--- config.mk ---
export PLATFORM = ihp-sg13g2
export DESIGN_NAME = cdb_arbiter
export DESIGN_NICKNAME = d
export VERILOG_FILES = /design/src/rtl/cdb_arbiter.sv
export SDC_FILE = /design/constraint.sdc
export NUM_CORES = 1
export LEC_CHECK = 0
export BUFFER_PORTS_ARGS = -buffer_cell sg13g2_buf_1
export CAP_MARGIN = 20
export CORE_MARGIN = 18
export CORE_UTILIZATION = 23
export DETAILED_ROUTE_END_ITERATION = 8
export PLACE_DENSITY = 0.43
export REMOVE_ABC_BUFFERS = 1
export SYNTH_ARGS = -nofsm -noshare
export SYNTH_HDL_FRONTEND = slang
export SYNTH_SLANG_ARGS = --single-unit
--- constraint.sdc ---
create_clock -name clk -period 2.1 [get_ports clk]
set_clock_uncertainty 0.15 [all_clocks]
set_input_delay 0.42 -clock clk [delete_from_list [all_inputs] [get_ports clk]]
set_output_delay 0.42 -clock clk [all_outputs]
set_load 0.01 [all_outputs]
--- src/rtl/cdb_arbiter.sv ---
/*
 * +--------------------------------------------------------------------------+
 * | Module      : cdb_arbiter                                                 |
 * | Description : Round-robin arbiter driving the registered CDB broadcast.   |
 * |               Define CDB_ARB_PERF_EN to add per-unit conflict counters.   |
 * | Revision    : 1.0 - initial release                                       |
 * +--------------------------------------------------------------------------+
 */
`default_nettype none

module cdb_arbiter #(
  parameter int NUM_REQ   = 4,
  parameter int ROB_TAG_W = 4,
  parameter int PREG_W    = 6,
  parameter int DATA_W    = 32
) (
  input  logic                      clk,
  input  logic                      rst_n,
  input  logic                      flush_i,
  input  logic [NUM_REQ-1:0]        req_valid_i,
  output logic [NUM_REQ-1:0]        req_ready_o,
  input  logic [NUM_REQ*ROB_TAG_W-1:0] req_tag_i,
  input  logic [NUM_REQ*PREG_W-1:0] req_preg_i,
  input  logic [NUM_REQ-1:0]        req_wen_i,
  input  logic [NUM_REQ*DATA_W-1:0] req_data_i,
  input  logic [NUM_REQ-1:0]        req_mispredict_i,
  output logic                      cdb_valid_o,
  output logic [ROB_TAG_W-1:0]      cdb_tag_o,
  output logic [PREG_W-1:0]         cdb_preg_o,
  output logic                      cdb_wen_o,
  output logic [DATA_W-1:0]         cdb_data_o,
  output logic                      cdb_mispredict_o
`ifdef CDB_ARB_PERF_EN
  ,
  output logic [NUM_REQ*16-1:0]     conflict_cnt_o
`endif
);

  localparam int c_PTR_W = (NUM_REQ > 1) ? $clog2(NUM_REQ) : 1;
  localparam logic [c_PTR_W:0]   c_NUM_REQ  = (c_PTR_W+1)'(NUM_REQ);
  localparam logic [c_PTR_W-1:0] c_LAST_IDX = c_PTR_W'(NUM_REQ - 1);

  logic [c_PTR_W-1:0] r_rr_ptr;
  logic [c_PTR_W-1:0] w_order [NUM_REQ];
  logic [NUM_REQ-1:0] w_grant;
  logic [c_PTR_W-1:0] w_grant_idx;
  logic               w_found;
  logic               w_hs;
  logic [c_PTR_W-1:0] w_ptr_next;

  // w_order[k] is the k-th index in priority order, starting at r_rr_ptr
  for (genvar k = 0; k < NUM_REQ; k++) begin : g_order
    logic [c_PTR_W:0] w_sum;
    logic [c_PTR_W:0] w_diff;
    assign w_sum      = {1'b0, r_rr_ptr} + (c_PTR_W+1)'(k);
    assign w_diff     = w_sum - c_NUM_REQ;
    assign w_order[k] = (w_sum >= c_NUM_REQ) ? w_diff[c_PTR_W-1:0] : w_sum[c_PTR_W-1:0];
  end

  always_comb begin
    w_grant     = '0;
    w_grant_idx = '0;
    w_found     = 1'b0;
    for (int k = 0; k < NUM_REQ; k++) begin
      if (!w_found && req_valid_i[w_order[k]]) begin
        w_found              = 1'b1;
        w_grant_idx          = w_order[k];
        w_grant[w_order[k]]  = 1'b1;
      end
    end
  end

  // Ready is suppressed during reset so nothing handshakes that the arbiter cannot record
  assign req_ready_o = w_grant & {NUM_REQ{~flush_i & rst_n}};
  assign w_hs        = w_found & ~flush_i;
  assign w_ptr_next  = (w_grant_idx == c_LAST_IDX) ? '0 : w_grant_idx + c_PTR_W'(1);

  always_ff @(posedge clk or negedge rst_n) begin
    if (!rst_n) begin
      r_rr_ptr         <= '0;
      cdb_valid_o      <= 1'b0;
      cdb_tag_o        <= '0;
      cdb_preg_o       <= '0;
      cdb_wen_o        <= 1'b0;
      cdb_data_o       <= '0;
      cdb_mispredict_o <= 1'b0;
    end else begin
      cdb_valid_o <= w_hs;
      if (w_hs) begin
        r_rr_ptr         <= w_ptr_next;
        cdb_tag_o        <= req_tag_i[w_grant_idx*ROB_TAG_W +: ROB_TAG_W];
        cdb_preg_o       <= req_preg_i[w_grant_idx*PREG_W +: PREG_W];
        cdb_wen_o        <= req_wen_i[w_grant_idx];
        cdb_data_o       <= req_data_i[w_grant_idx*DATA_W +: DATA_W];
        cdb_mispredict_o <= req_mispredict_i[w_grant_idx];
      end
    end
  end

`ifdef CDB_ARB_PERF_EN
  for (genvar i = 0; i < NUM_REQ; i++) begin : g_perf
    logic [15:0] r_cnt;
    always_ff @(posedge clk or negedge rst_n) begin
      if (!rst_n) begin
        r_cnt <= '0;
      end else if (req_valid_i[i] && !req_ready_o[i] && (r_cnt != 16'hFFFF)) begin
        r_cnt <= r_cnt + 16'd1;
      end
    end
    assign conflict_cnt_o[i*16 +: 16] = r_cnt;
  end
`endif

endmodule

`default_nettype wire

--- ihp-sg13g2_excerpts/config.mk ---
# From ihp-sg13g2/config.mk (excerpt)
# The design's config.mk overrides what is set with ?=.
export DONT_USE_CELLS += \
sg13g2_lgcp_1 \
sg13g2_sighold \
sg13g2_slgcp_1 \
sg13g2_dfrbp_2
export IO_PLACER_V ?= Metal2
export IO_PLACER_H ?= Metal3
export MIN_ROUTING_LAYER    ?= Metal2
export MAX_ROUTING_LAYER    ?= Metal5
--- ihp-sg13g2_excerpts/tech.lef ---
# From ihp-sg13g2/lef/sg13g2_tech.lef (excerpt)
LAYER Metal1
  TYPE ROUTING ;
  DIRECTION HORIZONTAL ;
  PITCH 0.42 ;
  WIDTH 0.16 ;
END Metal1
LAYER Metal2
  TYPE ROUTING ;
  DIRECTION VERTICAL ;
  PITCH 0.48 ;
  WIDTH 0.20 ;
END Metal2
LAYER Metal3
  TYPE ROUTING ;
  DIRECTION HORIZONTAL ;
  PITCH 0.42 ;
  WIDTH 0.20 ;
END Metal3
LAYER Metal4
  TYPE ROUTING ;
  DIRECTION VERTICAL ;
  PITCH 0.48 ;
  WIDTH 0.20 ;
END Metal4
LAYER Metal5
  TYPE ROUTING ;
  DIRECTION HORIZONTAL ;
  PITCH 0.42 ;
  WIDTH 0.20 ;
END Metal5
# From ihp-sg13g2/lef/sg13g2_stdcell.lef (excerpt)
SITE CoreSite
  CLASS CORE ;
  SIZE 0.48 BY 3.78 ;
END CoreSite
--- ihp-sg13g2_excerpts/setRC.tcl ---
# From ihp-sg13g2/setRC.tcl (excerpt)
# kohm/um and pF/um, for estimates until the routed wires are extracted.
set_layer_rc -layer Metal2 -resistance 2.53519E-03 -capacitance 1.69121E-04
set_layer_rc -layer Metal3 -resistance 1.54329E-03 -capacitance 1.82832E-04
set_layer_rc -layer Metal4 -resistance 6.31424E-04 -capacitance 1.66454E-04
set_layer_rc -layer Metal5 -resistance 6.84051E-04 -capacitance 8.57431E-05
set_wire_rc -signal -resistance 2.07259E-03 -capacitance 1.73072E-04
set_wire_rc -clock -resistance 2.48603E-03 -capacitance 1.44812E-04
--- ihp-sg13g2_excerpts/cells.lib ---
/* An excerpt, not the whole library; the values are those that the flow read. It holds, for a
   selection of cell families, the type with the most total area after synthesis (run 1). Some cells
   of the worst setup path after layout (run 1) are included. Delay tables are given for some arcs
   of that path, cut to the rows and columns near its slews and loads. The other tables are samples,
   cut to their first index points. Everything else is left out. */
/* ihp-sg13g2/lib/sg13g2_stdcell_typ_1p20V_25C.lib */
library (sg13g2_stdcell_typ_1p20V_25C) {
  delay_model : table_lookup;
  capacitive_load_unit (1,pf);
  leakage_power_unit : "1pW";
  time_unit : "1ns";
  voltage_unit : "1V";
  nom_temperature : 25;
  nom_voltage : 1.2;
  operating_conditions (sg13g2_stdcell_typ_1p20V_25C) {
    process : 1;
    temperature : 25;
    voltage : 1.2;
  }
  lu_table_template (TIMING_DELAY_7x7ds1) {
    variable_1 : input_net_transition;
    variable_2 : total_output_net_capacitance;
  }
  power_lut_template (passive_POWER_7x1ds1) {
    variable_1 : input_transition_time;
  }
  cell (sg13g2_a221oi_1) {
    area : 14.5152;
    cell_leakage_power : 157.856;
    pin (Y) {
      direction : "output";
      function : "!((A1*A2)+(B1*B2)+C1)";
    }
    pin (A1) {
      direction : "input";
      capacitance : 0.00296655;
    }
    pin (A2) {
      direction : "input";
      capacitance : 0.00300247;
    }
    pin (B1) {
      direction : "input";
      capacitance : 0.00292453;
    }
    pin (B2) {
      direction : "input";
      capacitance : 0.00302059;
    }
    pin (C1) {
      direction : "input";
      capacitance : 0.0028559;
    }
  }
  cell (sg13g2_and2_1) {
    area : 9.072;
    pin (X) {
      direction : "output";
      function : "(A*B)";
      timing () {
        related_pin : "B";
        timing_sense : positive_unate;
        timing_type : combinational;
        cell_fall (TIMING_DELAY_7x7ds1) {
          index_1 ("0.0186, 0.0966, 0.174");
          index_2 ("0.001, 0.0234, 0.039");
          values ( \
            "0.0614448, 0.117965, 0.153018", \
            "0.0973659, 0.155017, 0.190214", \
            "0.120862, 0.179861, 0.215178" \
          );
        }
      }
    }
    pin (A) {
      direction : "input";
      capacitance : 0.00254256;
    }
    pin (B) {
      direction : "input";
      capacitance : 0.00253612;
    }
  }
  cell (sg13g2_buf_1) {
    area : 7.2576;
    pin (X) {
      direction : "output";
      function : "A";
      timing () {
        related_pin : "A";
        timing_sense : positive_unate;
        timing_type : combinational;
        cell_rise (TIMING_DELAY_7x7ds1) {
          index_1 ("0.0186, 0.0966, 0.174, 0.3294");
          index_2 ("0.001, 0.0234, 0.039");
          values ( \
            "0.0497009, 0.115315, 0.158891", \
            "0.0829743, 0.149228, 0.192875", \
            "0.103788, 0.170779, 0.214343", \
            "0.132908, 0.202704, 0.246186" \
          );
        }
      }
    }
    pin (A) {
      direction : "input";
      capacitance : 0.00226339;
    }
  }
  cell (sg13g2_dfrbpq_1) {
    area : 48.9888;
    cell_leakage_power : 510.516;
    pin (Q) {
      direction : "output";
      function : "IQ";
    }
    pin (CLK) {
      direction : "input";
      capacitance : 0.00276968;
      internal_power () {
        rise_power (passive_POWER_7x1ds1) {
          index_1 ("0.0186, 0.0966, 0.174");
          values ( \
            "0.0110468, 0.0106605, 0.0106869" \
          );
        }
      }
    }
    pin (D) {
      direction : "input";
      capacitance : 0.00141962;
    }
    pin (RESET_B) {
      direction : "input";
      capacitance : 0.00508666;
    }
    ff (IQ,IQN) {
      clear : "RESET_B'";
      clocked_on : "CLK";
      next_state : "D";
    }
  }
  cell (sg13g2_nor2b_1) {
    area : 9.072;
    pin (Y) {
      direction : "output";
      function : "!(A+!B_N)";
      timing () {
        related_pin : "A";
        timing_sense : negative_unate;
        timing_type : combinational;
        cell_fall (TIMING_DELAY_7x7ds1) {
          index_1 ("0.0186, 0.0966, 0.174");
          index_2 ("0.001, 0.0234");
          values ( \
            "0.0218649, 0.0737125", \
            "0.0430792, 0.119788", \
            "0.0544813, 0.15415" \
          );
        }
      }
    }
    pin (A) {
      direction : "input";
      capacitance : 0.00292348;
    }
    pin (B_N) {
      direction : "input";
      capacitance : 0.00226593;
    }
  }
  cell (sg13g2_nor3_1) {
    area : 9.072;
    pin (Y) {
      direction : "output";
      function : "!(A+B+C)";
      timing () {
        related_pin : "B";
        timing_sense : negative_unate;
        timing_type : combinational;
        cell_rise (TIMING_DELAY_7x7ds1) {
          index_1 ("0.0186, 0.0966");
          index_2 ("0.001, 0.0234, 0.039");
          values ( \
            "0.0713288, 0.270165, 0.406929", \
            "0.0964829, 0.298894, 0.436026" \
          );
        }
      }
    }
    pin (A) {
      direction : "input";
      capacitance : 0.00301098;
    }
    pin (B) {
      direction : "input";
      capacitance : 0.00302226;
    }
    pin (C) {
      direction : "input";
      capacitance : 0.00289876;
    }
  }
  cell (sg13g2_or3_1) {
    area : 12.7008;
    pin (X) {
      direction : "output";
      function : "(A+B+C)";
      timing () {
        related_pin : "B";
        timing_sense : positive_unate;
        timing_type : combinational;
        cell_fall (TIMING_DELAY_7x7ds1) {
          index_1 ("0.0186, 0.0966");
          index_2 ("0.001, 0.0234, 0.039");
          values ( \
            "0.128107, 0.203094, 0.240933", \
            "0.156272, 0.231527, 0.269774" \
          );
        }
      }
    }
    pin (A) {
      direction : "input";
      capacitance : 0.00259423;
    }
    pin (B) {
      direction : "input";
      capacitance : 0.00252763;
    }
    pin (C) {
      direction : "input";
      capacitance : 0.00240308;
    }
  }
  cell (sg13g2_or4_1) {
    area : 14.5152;
    cell_leakage_power : 124.109;
    pin (X) {
      direction : "output";
      function : "(A+B+C+D)";
    }
    pin (A) {
      direction : "input";
      capacitance : 0.00258785;
    }
    pin (B) {
      direction : "input";
      capacitance : 0.00249715;
    }
    pin (C) {
      direction : "input";
      capacitance : 0.00246439;
    }
    pin (D) {
      direction : "input";
      capacitance : 0.00238229;
    }
  }
}
== The excerpt's cells in the synthesized netlist (run 1) ==
Cells by type
  dfrbpq_1: number 47, area of all instances 2302.5 sq um
  a221oi_1: number 46, area of all instances 667.7 sq um
  or4_1: number 44, area of all instances 638.7 sq um
  and2_1: number 46, area of all instances 417.3 sq um
  nor2b_1: number 5, area of all instances 45.4 sq um
  buf_1: number 4, area of all instances 29.0 sq um
  or3_1: number 1, area of all instances 12.7 sq um
  nor3_1: number 1, area of all instances 9.1 sq um
  other types (17): number 218, area of all instances 2424.2 sq um
  all cells: number 412, area of all instances 6546.5 sq um

== Cell delays on the worst setup path of the routed design (run 1) ==
With extracted wires. A load is pins plus wire; the timer also models wire resistance, so a delay can differ from the table's value at that load.
Start of the path
  path type: input-to-output
  input arrival: 0.4200 ns
Arcs
  buf_1: timing arc A->X, edges rise->rise, input wire delay 0.0000 ns, slew at the input 0.0001 ns, fanout 7, load 0.0333 pF, cell delay 0.1345 ns
  nor2b_1: timing arc A->Y, edges rise->fall, input wire delay 0.0006 ns, slew at the input 0.1410 ns, fanout 2, load 0.0068 pF, cell delay 0.0729 ns
  and2_1: timing arc B->X, edges fall->fall, input wire delay 0.0000 ns, slew at the input 0.0490 ns, fanout 5, load 0.0219 pF, cell delay 0.1284 ns
  or3_1: timing arc B->X, edges fall->fall, input wire delay 0.0003 ns, slew at the input 0.0769 ns, fanout 3, load 0.0123 pF, cell delay 0.1872 ns
  nor3_1: timing arc B->Y, edges fall->rise, input wire delay 0.0001 ns, slew at the input 0.0616 ns, fanout 1, load 0.0067 pF, cell delay 0.1363 ns
  buf_1: timing arc A->X, edges rise->rise, input wire delay 0.0001 ns, slew at the input 0.1272 ns, fanout 1, load 0.0119 pF, cell delay 0.1235 ns
End of the path
  arrival time: 1.2040 ns
  data required time: 1.5300 ns
  slack: 0.3260 ns

==> results of run 1 <==
-- per-layer routing --
| metal | track usage [%] | vias to the layer above | share of wire [%] |
|---|---|---|---|
| Metal3 | 12.1 | 92 | 47 |
| Metal1 | - | 2185 | - |
| Metal4 | 0 | 4 | 1.6 |
| Metal2 | 17.5 | 1961 | 51 |
| Metal5 | 0 | - | 0.092 |
-- synth_stat cells, drive strengths merged --
cell	count
nand2b	4
or4	44
a221oi	46
buf	55
nor2b	5
dfrbpq	47
a21o	1
and4	1
nor2	50
a22oi	44
and2	46
a21oi	8
o21ai	48
nor3	2
or2	2
nand2	4
inv	4
or3	1
-- flip-flops by register name (all words and copies together) (netlist names) --
signal            cells
r_rr_ptr              2
cdb_mispredict_o      1
cdb_tag_o             4
cdb_wen_o             1
cdb_data_o           32
cdb_preg_o            6
cdb_valid_o           1
-- stage by stage --
stage	total power [W]	TNS, ns
6_report	0.00309	0
5_1_grt	0.00328	0
4_1_cts	0.00313	0
3_5_place_dp	0.00256	0
3_3_place_gp	0.00256	0
2_1_floorplan	0.00204	-37.87
-- tightest hold or removal path, cell delays in order (launching register included) --
cell and delay [ns]:
dfrbpq_1 0.17, nor2_1 0.06, a221oi_1 0.04
-- logic make-up (layout without fill, tap and decap cells) --
group / Yosys count / in the layout / share of synthesized area [%]
AND/OR/NAND/NOR: 159 / 159 / 24.5
AO/OA/AOI/OAI: 147 / 147 / 25.6
buffers and inverters: 59 / 344 / 14.7
flip-flops: 47 / 47 / 35.2
-- path summary, 6_finish.rpt --
path	start	to	slack (ns)	cells past startpoint
worst max-delay path	req_valid_i[1]	req_ready_o[3]	0.33	6
worst min register to register	cdb_wen_o$_DFFE_PN0P_	cdb_wen_o$_DFFE_PN0P_	0.15	2
min in group asynchronous	rst_n	cdb_data_o[1]$_DFFE_PN0P_	0.40	1
max in group asynchronous	rst_n	cdb_data_o[10]$_DFFE_PN0P_	0.64	4
worst max register to register	r_rr_ptr[1]$_DFFE_PN0P_	cdb_data_o[11]$_DFFE_PN0P_	0.43	8
worst min-delay path	cdb_wen_o$_DFFE_PN0P_	cdb_wen_o$_DFFE_PN0P_	0.15	2
-- power groups by stage --
stage | clock network [W] | registers [W] | logic (W)
after global routing | 0.000607 | 0.00158 | 0.00109
after detailed placement | 0 | 0.00157 | 0.000986
after CTS | 0.000573 | 0.00157 | 0.000987
after global placement | 0 | 0.00157 | 0.000987
final | 0.000555 | 0.00156 | 0.000973
after floorplan | 0 | 0.00160 | 0.000441
-- layout make-up --
type / count / area share [%]
inverter: 4 / 0.264
clock buffer: 9 / 2.57
multi-input combinational: 306 / 39.8
sequential: 47 / 27.9
clock inverter: 1 / 0.0659
timing repair buffer: 330 / 29.4
==> run metrics, run 1 <==
RSZ-0062 raised after global routing no; Post-CTS Resized 0; logic gate share of total power 31.5%; worst path cell trace buf_1, nor2b_1, and2_1, or3_1, nor3_1, buf_1; CTS hold repair buffers 0; Bufs and invs on worst path 2; Initial Util 23.4%; hold_ws 0.154 ns; DRT Metal2 WL 11800 um; routed wl Metal4 between 300 and 400 um; FMAX around 560 MHz; commonest non-fill, non-tap cell in the layout buf_1; fin area approximately 8300 um2; DRC errors left 0; Final ANT Viol Nets 0; Sequential Area 2300 um2; initial antenna violation count 0; Reg power frac just over 50%; critical path endpoint category output pin; setup repair bufs after CTS 0; Peak VDD IR approximately 5300 uV; CP arrival roughly 1.2 ns; Place WS 0.155 ns; CTS sink cnt 47; GRT overflow 0; synth top area cells dfrbpq_1 35%, a221oi_1 10%, or4_1 9.8%, a22oi_1 7.3%, o21ai_1 6.7%; clock buffer depth 2; setup ws final ~0.33 ns; max-slew headroom at the worst pin about 90%; Hold Vio Cnt, Final 0; Routed WL per cell about 33 um; routed wl Metal3 approximately 11000 um; clock transition at the registers of the reported paths 0.03 ns; tap cell count 0; Antenna Cells 0; Syn Area/Cell 15.9 um2; Internal 0.00221 W; nets@finish about 900; CP Data Required Time 1.53 ns; Sw Ratio 28.5%; Clk Tree Root Cell buf_8; Die ar. roughly 42000 um2; CTS Buf Count 9; Routed WL 22900 um; switching power 0.000880 W; GP Congestion around 0.59; Final min period approximately 1.8 ns; post-DR vias/cell ~6.1; FP Rows 44; Crit Path Category in2out; MaxCap Viol Count 0; Area Overhead vs Synth 26.1%; leakage power 1260 nW; status completed; Max Slew Vio Count 0; vias in the first global route approximately 4600; die height 205 um; area share of the largest cell type after synthesis around a third; Most common cell on crit path buf_1; Clock Power Share between 15 and 20%; worst-skew pair later-pin latency roughly 0.17 ns; H-tree levels 3; most frequent cells in the layout 314 x buf_1, 50 x nor2_1, 48 x o21ai_1; area leader, netlist dfrbpq_1; Final HPWL DP between 15000 and 20000 um; max-fanout violation count 0; multi-input combinational cell area around 3300 um2; pin count of the biggest net entering global routing 9; Synth Instances slightly above 400; CTS tree built; Syn. warnings 1; Yosys reg bits 47; placed cell area 8040 um2; layout cell share with drive strength beyond 1 under 10%; CP peak stage delay around 0.19 ns; Worst-Margin Slew between 0.2 and 0.25 ns; Synth cell types 25; Tcrit/Tclk final 84.5%; Total GRT Usage 7.26%; HP Class reg2reg; DRT iter0 DRCs roughly 240; worst-path fanout max 7; Post-Syn Area 6550 um2; vias roughly 4200; # port buffers ~230; DIE WIDTH roughly 200 um; DR pass1 iterations 4; startpoint types input port; CORE AREA around 28000 um2; Non-Filler Instances about 700; setup violators final 0; post-layout util between 20% and 30%; Fill cells 1980; first-pass GRT wire length ~34000 um; dpl cells 687; Ports 232; slowest stage cell, crit path or3_1; Power Dens Cells roughly 370 nW/um2; Worst path top cell family by delay simple AND/OR/NAND/NOR gates; register area share after synthesis 35.2%
Note: power is estimated with default switching activity, not from simulation.
==> run 2, diff against run 1 <==
--- a/config.mk
+++ b/config.mk
@@ -5,12 +5,13 @@
 export SDC_FILE = /design/constraint.sdc
 export NUM_CORES = 1
 export LEC_CHECK = 0
+export ABC_AREA = 1
 export BUFFER_PORTS_ARGS = -buffer_cell sg13g2_buf_1
 export CAP_MARGIN = 20
 export CORE_MARGIN = 18
 export CORE_UTILIZATION = 23
 export DETAILED_ROUTE_END_ITERATION = 8
-export PLACE_DENSITY = 0.43
+export PLACE_DENSITY = 0.42
 export REMOVE_ABC_BUFFERS = 1
 export SYNTH_ARGS = -nofsm -noshare
 export SYNTH_HDL_FRONTEND = slang
==> constraint.sdc (replaced) <==
create_clock -name clk -period 1.45 [get_ports clk]
set_clock_uncertainty 0.15 [all_clocks]
set_input_delay 0.29 -clock clk [delete_from_list [all_inputs] [get_ports clk]]
set_output_delay 0.29 -clock clk [all_outputs]
set_load 0.01 [all_outputs]
==> run metrics, run 2 <==
Most Used Layer, Global Route Metal2; CORE AREA between 30000 and 40000 um2; vias 5451; CTS Buf Count 9; Non-Filler Instances 1121; Synth cell types 23; Final min period ~1.9 ns; Fill cells approximately 2800; largest registers cdb_data_o x32, cdb_preg_o x6, cdb_tag_o x4; worst r2r dst cdb_data_o[28]$_DFFE_PN0P_; Metal4 Track Usage GR 0%; failing checks negative setup slack; Worst-Margin Slew approximately 0.24 ns; FMAX roughly 530 MHz; clock transition at the registers of the reported paths 0.03 ns; Tcrit/Tclk final 131%; worst-path fanout max 8; area leader, netlist dfrbpq_1; Initial Util a little under a quarter; max-slew headroom at the worst pin 90.4%; commonest non-fill, non-tap cell in the layout buf_1; MaxCap Viol Count 0; Routed WL 27300 um; top-count cell post-synth nand3_1; Total GRT Usage between 6 and 7%; Worst setup endpoint req_ready_o[3]; Yosys reg bits 47; Reg with most FFs cdb_data_o; GRT overflow 0; DR pass1 iterations 4; H-tree levels 3; initial antenna violation count 0; synth top area cells dfrbpq_1 25%, nand3_1 18%, nand2_1 12%, nand2_2 12%, inv_1 8.6%; main combinational cell family by area after synthesis simple AND/OR/NAND/NOR gates; WP depth 12; Sequential Area roughly 2300 um2; Synth Instances between 700 and 800; GR Util Metal2 between 10 and 15%; first-pass GRT wire length slightly above 40000 um; worst-skew pair later-pin latency approximately 0.18 ns; Metal3 Use GR 11.3%; Clk Tree Root Cell buf_8; Crit Path Category reg2out; Antenna Cells 0; clock buffer depth 2; # port buffers approximately 230; max reg flops 32; nets@finish approximately 1300; Final ANT Viol Nets 0; post-layout util ~32%; status complete, but fails checks; Syn. warnings 1; Hold Vio Cnt, Final 0; RR Startpoint r_rr_ptr[0]$_DFFE_PN0P_; register area share after synthesis ~25%; Syn Area/Cell 12.0 um2; Routed WL per cell roughly 24 um; DRC errors left 0; setup violators final 50; slowest stage cell, crit path dfrbpq_2; multi-input combinational cell area around 4900 um2; vias in the first global route 5945; Ports around 230; reg2reg setup slack -0.38 ns; HP Class reg2reg; RSZ-0062 raised after global routing yes; DRT iter0 DRCs 165; Worst path top cell family by delay buffers and inverters; Area Overhead vs Synth 39.8%; cells on worst reg2reg path 18; worst path cell trace buf_8, xor2_1, nor2_1, nor2_2, buf_2, nand3_1, nor2_2, buf_1, nor2_2, buf_2, nor3_2, buf_2; Bufs and invs on worst path 5; DIE WIDTH ~230 um; Post-synth top flop dfrbpq_1; FP Rows 52; max-fanout violation count 0; CTS tree built; die height 234 um; mux contribution to synthesized area 0%; simple logic cell fraction of the synthesized area 51.4%; Post-Syn Area about 9000 um2; critical path endpoint category output pin; tap cell count 0; startpoint types register; setup ws final -0.451 ns; CP arrival 1.46 ns; most frequent cells in the layout 304 x buf_1, 179 x nand3_1, 141 x inv_1; Max Slew Vio Count 0; Final HPWL DP around 23000 um; XOR/XNOR Fraction of Synth Area 0.321%; layout cell share with drive strength beyond 1 between 20% and 30%; GP Congestion around 0.56; CP startpoint r_rr_ptr[0]$_DFFE_PN0P_; CTS sink cnt between 40 and 50; CP peak stage delay ~0.21 ns; area share of the largest cell type after synthesis about a quarter; top cells by count, synth 179 x nand3_1, 153 x nand2_1, 143 x inv_1; CP Data Required Time between 1 and 1.5 ns; dpl cells between 1000 and 1500; Die ar. 54800 um2; pin count of the biggest net entering global routing 9; post-synthesis compound-gate area fraction 1.14%; post-DR vias/cell between 4 and 5
## run 2: how the worst min path moves through the flow
stage | cells after the start | to | slack (ns) | from
2_1_floorplan | 2 | cdb_data_o[10]$_DFFE_PN0P_ | 0.15 | cdb_data_o[10]$_DFFE_PN0P_
3_3_place_gp | 2 | cdb_tag_o[3]$_DFFE_PN0P_ | 0.13 | cdb_tag_o[3]$_DFFE_PN0P_
3_5_place_dp | 2 | cdb_tag_o[3]$_DFFE_PN0P_ | 0.13 | cdb_tag_o[3]$_DFFE_PN0P_
4_1_cts | 2 | cdb_data_o[15]$_DFFE_PN0P_ | 0.14 | cdb_data_o[15]$_DFFE_PN0P_
5_1_grt | 2 | cdb_data_o[19]$_DFFE_PN0P_ | 0.16 | cdb_data_o[19]$_DFFE_PN0P_
6_report | 2 | cdb_data_o[19]$_DFFE_PN0P_ | 0.14 | cdb_data_o[19]$_DFFE_PN0P_
## run 2: timing repair
item | CTS | global route
setup buffers | 32 | 12
gates resized for setup | 85 | 49
pin swaps | 44 | 39
hold buffers | 0 | 0
endpoints found under the setup margin | 50 | 50
## run 2: worst min-delay path, cell delays in order (launching register included)
cell      delay (ns)
dfrbpq_1        0.17
nand2_1         0.04
nand2_1         0.04
## run 2: final cells by class
cell class              count  share of cell area [%]
clock buffers               9                    1.68
clock inverters             1                  0.0431
inverters                 145                    6.63
multi-input cells         511                    39.0
flip-flops and latches     47                    18.3
repair buffers            408                    34.4
## run 2: through the flow
stage / TNS (ns) / setup slack [ns] / hold slack, ns / instance area [um2]
2_1_floorplan: -185.47 / -4.15 / 0.148 / 7910
3_5_place_dp: -17.62 / -0.401 / 0.134 / 11300
3_3_place_gp: -16.55 / -0.383 / 0.129 / 11300
5_1_grt: -22.30 / -0.554 / 0.156 / 12600
6_report: -16.46 / -0.451 / 0.137 / 12600
4_1_cts: -15.35 / -0.422 / 0.144 / 12400
## run 2: cells by family after synthesis
family,count (synthesis)
AND/OR/NAND/NOR,498
buffers and inverters,196
flip-flops,47
AO/OA/AOI/OAI,11
XOR/XNOR,2
## run 2: layer usage
| metal | part of all wire (%) | wire, um |
|---|---|---|
| Metal5 | 0.015 | 4 |
| Metal4 | 0.65 | 177 |
| Metal3 | 47 | 12800 |
| Metal2 | 52 | 14300 |
Power of run 2 is left out: the tool's default activity adds up to more than one toggle a clock period on the data nets, which glitch-free logic cannot reach.
==> run 3, diff against run 2 <==
--- a/config.mk
+++ b/config.mk
@@ -10,6 +10,7 @@
 export CAP_MARGIN = 20
 export CORE_MARGIN = 18
 export CORE_UTILIZATION = 23
+export CTS_BUF_LIST = sg13g2_buf_16
 export DETAILED_ROUTE_END_ITERATION = 8
 export PLACE_DENSITY = 0.42
 export REMOVE_ABC_BUFFERS = 1
==> run metrics, run 3 (same netlist as run 2, synthesis figures left out) <==
status complete, but fails checks; failing checks negative setup slack; tap cell count 0; fin area about 14000 um2; startpoint types register; placed cell area ~11000 um2; die height approximately 230 um; Ports approximately 230; FMAX approximately 540 MHz; CP arrival approximately 1.4 ns; initial antenna violation count 0; Sequential Area roughly 2300 um2; GRT overflow 0; CTS Buf Count 9; max-fanout violation count 0; Tcrit/Tclk final 127%; setup violators final 50; MaxCap Viol Count 0; Clk Tree Root Cell buf_16; multi-input combinational cell area 4940 um2; Hold Vio Cnt, Final 0; DR pass1 iterations 4; CTS sink cnt between 40 and 50; GP Congestion around 0.56; clock transition at the registers of the reported paths approximately 0.02 ns; Reg with most FFs cdb_data_o; nets@finish 1309; Die ar. between 50000 and 60000 um2; Fill cells roughly 2700; most frequent cells in the layout 300 x buf_1, 179 x nand3_1, 142 x inv_1; Crit Path Category reg2out; hold_ws 0.135 ns; worst path cell trace buf_8, xor2_1, nor2_1, nor2_2, buf_1, nand2_2, nand3_1, buf_2, nand2_2, buf_8, nor3_2, buf_2; Final min period about 1.8 ns; CP Data Required Time between 1 and 1.5 ns; vias about 5500; CTS hold repair buffers 0; worst-skew pair later-pin latency about 0.16 ns; Routed WL per cell 24.4 um; post-DR vias/cell approximately 4.9; CP peak stage delay approximately 0.2 ns; Max Slew Vio Count 0; HP Class reg2reg; DRC errors left 0; largest registers cdb_data_o x32, cdb_preg_o x6, cdb_tag_o x4; # port buffers between 200 and 250; max reg flops 32; Total GRT Usage roughly 6.6%; first-pass GRT wire length 41000 um; worst-path fanout max 8; RSZ-0062 raised after global routing yes; vias in the first global route 5917; Area Overhead vs Synth 50.6%; slowest stage cell, crit path dfrbpq_2; layout cell share with drive strength beyond 1 27.8%; FP Rows 52; Antenna Cells 0; Final ANT Viol Nets 0; max-slew headroom at the worst pin about nine tenths; DRT iter0 DRCs about 220; DIE WIDTH approximately 230 um; Initial Util 23.2%; CORE AREA roughly 39000 um2; clock buffer depth 2; CTS tree built; H-tree levels 3; pin count of the biggest net entering global routing 9; commonest non-fill, non-tap cell in the layout buf_1; Routed WL 27400 um; setup ws final -0.394 ns; critical path endpoint category output pin; Worst-Margin Slew ~0.24 ns; Final HPWL DP approximately 23000 um
==> run 3: cell types whose count changed in the layout (fill, tap and decap cells not counted), sizes merged <==
cell	delta
buf	+4
==> run 3: worst paths after layout <==
kind	from	endpoint	slack (ns)	cells past startpoint
max reg2reg	r_rr_ptr[0]$_DFFE_PN0P_	cdb_preg_o[1]$_DFFE_PN0P_	-0.37	21
min reg2reg	cdb_data_o[19]$_DFFE_PN0P_	cdb_data_o[19]$_DFFE_PN0P_	0.14	2
max in group asynchronous	rst_n	cdb_data_o[6]$_DFFE_PN0P_	0.30	4
min	cdb_data_o[19]$_DFFE_PN0P_	cdb_data_o[19]$_DFFE_PN0P_	0.14	2
max	r_rr_ptr[0]$_DFFE_PN0P_	req_ready_o[3]	-0.39	12
min in group asynchronous	rst_n	cdb_data_o[18]$_DFFE_PN0P_	0.54	3
==> run 3: area by class of cell <==
| cell class | instances | area share, % |
|---|---|---|
| sequential | 47 | 17.0 |
| multi-input combinational | 511 | 36.3 |
| inverter | 145 | 6.22 |
| clock buffer | 9 | 3.00 |
| timing repair buffer | 412 | 37.5 |
| clock inverter | 1 | 0.0400 |
==> run 3: critical path: cells and delay by family (launching register included) <==
| kind | cells | cell delay (ns) |
|---|---|---|
| and+or+nand+nor | 6 | 0.42 |
| buffers and inverters | 5 | 0.48 |
| DFF | 1 | 0.20 |
| xor gates and xnor gates | 1 | 0.12 |
==> run 3: stage by stage <==
stage	setup slack, ns	util [%]	TNS, ns	std cells
2_1_floorplan	-4.15	-	-185.47	703
3_3_place_gp	-0.383	29.1	-16.55	1077
5_1_grt	-0.498	35.0	-21.44	1125
6_report	-0.394	35.0	-15.71	1125
3_5_place_dp	-0.401	29.1	-17.62	1077
4_1_cts	-0.375	34.3	-14.73	1128
==> run 3: repair_timing <==
action | 4_1_cts | 5_1_grt
setup buffers | 78 | 6
pin swaps | 51 | 48
setup endpoints to repair | 50 | 51
resized for setup | 156 | 40
==> run 3: metal layers <==
metal / share of wire (%) / wire length [um] / vias to the layer above / global-route usage, %
Metal1: - / - / 3071 / -
Metal2: 52 / 14200 / 2370 / 15.3
Metal3: 47 / 12800 / 45 / 11.3
Metal4: 1.2 / 330 / 0 / 0
Metal5: 0 / 0 / - / 0
Power of run 3 is left out for the same reason.
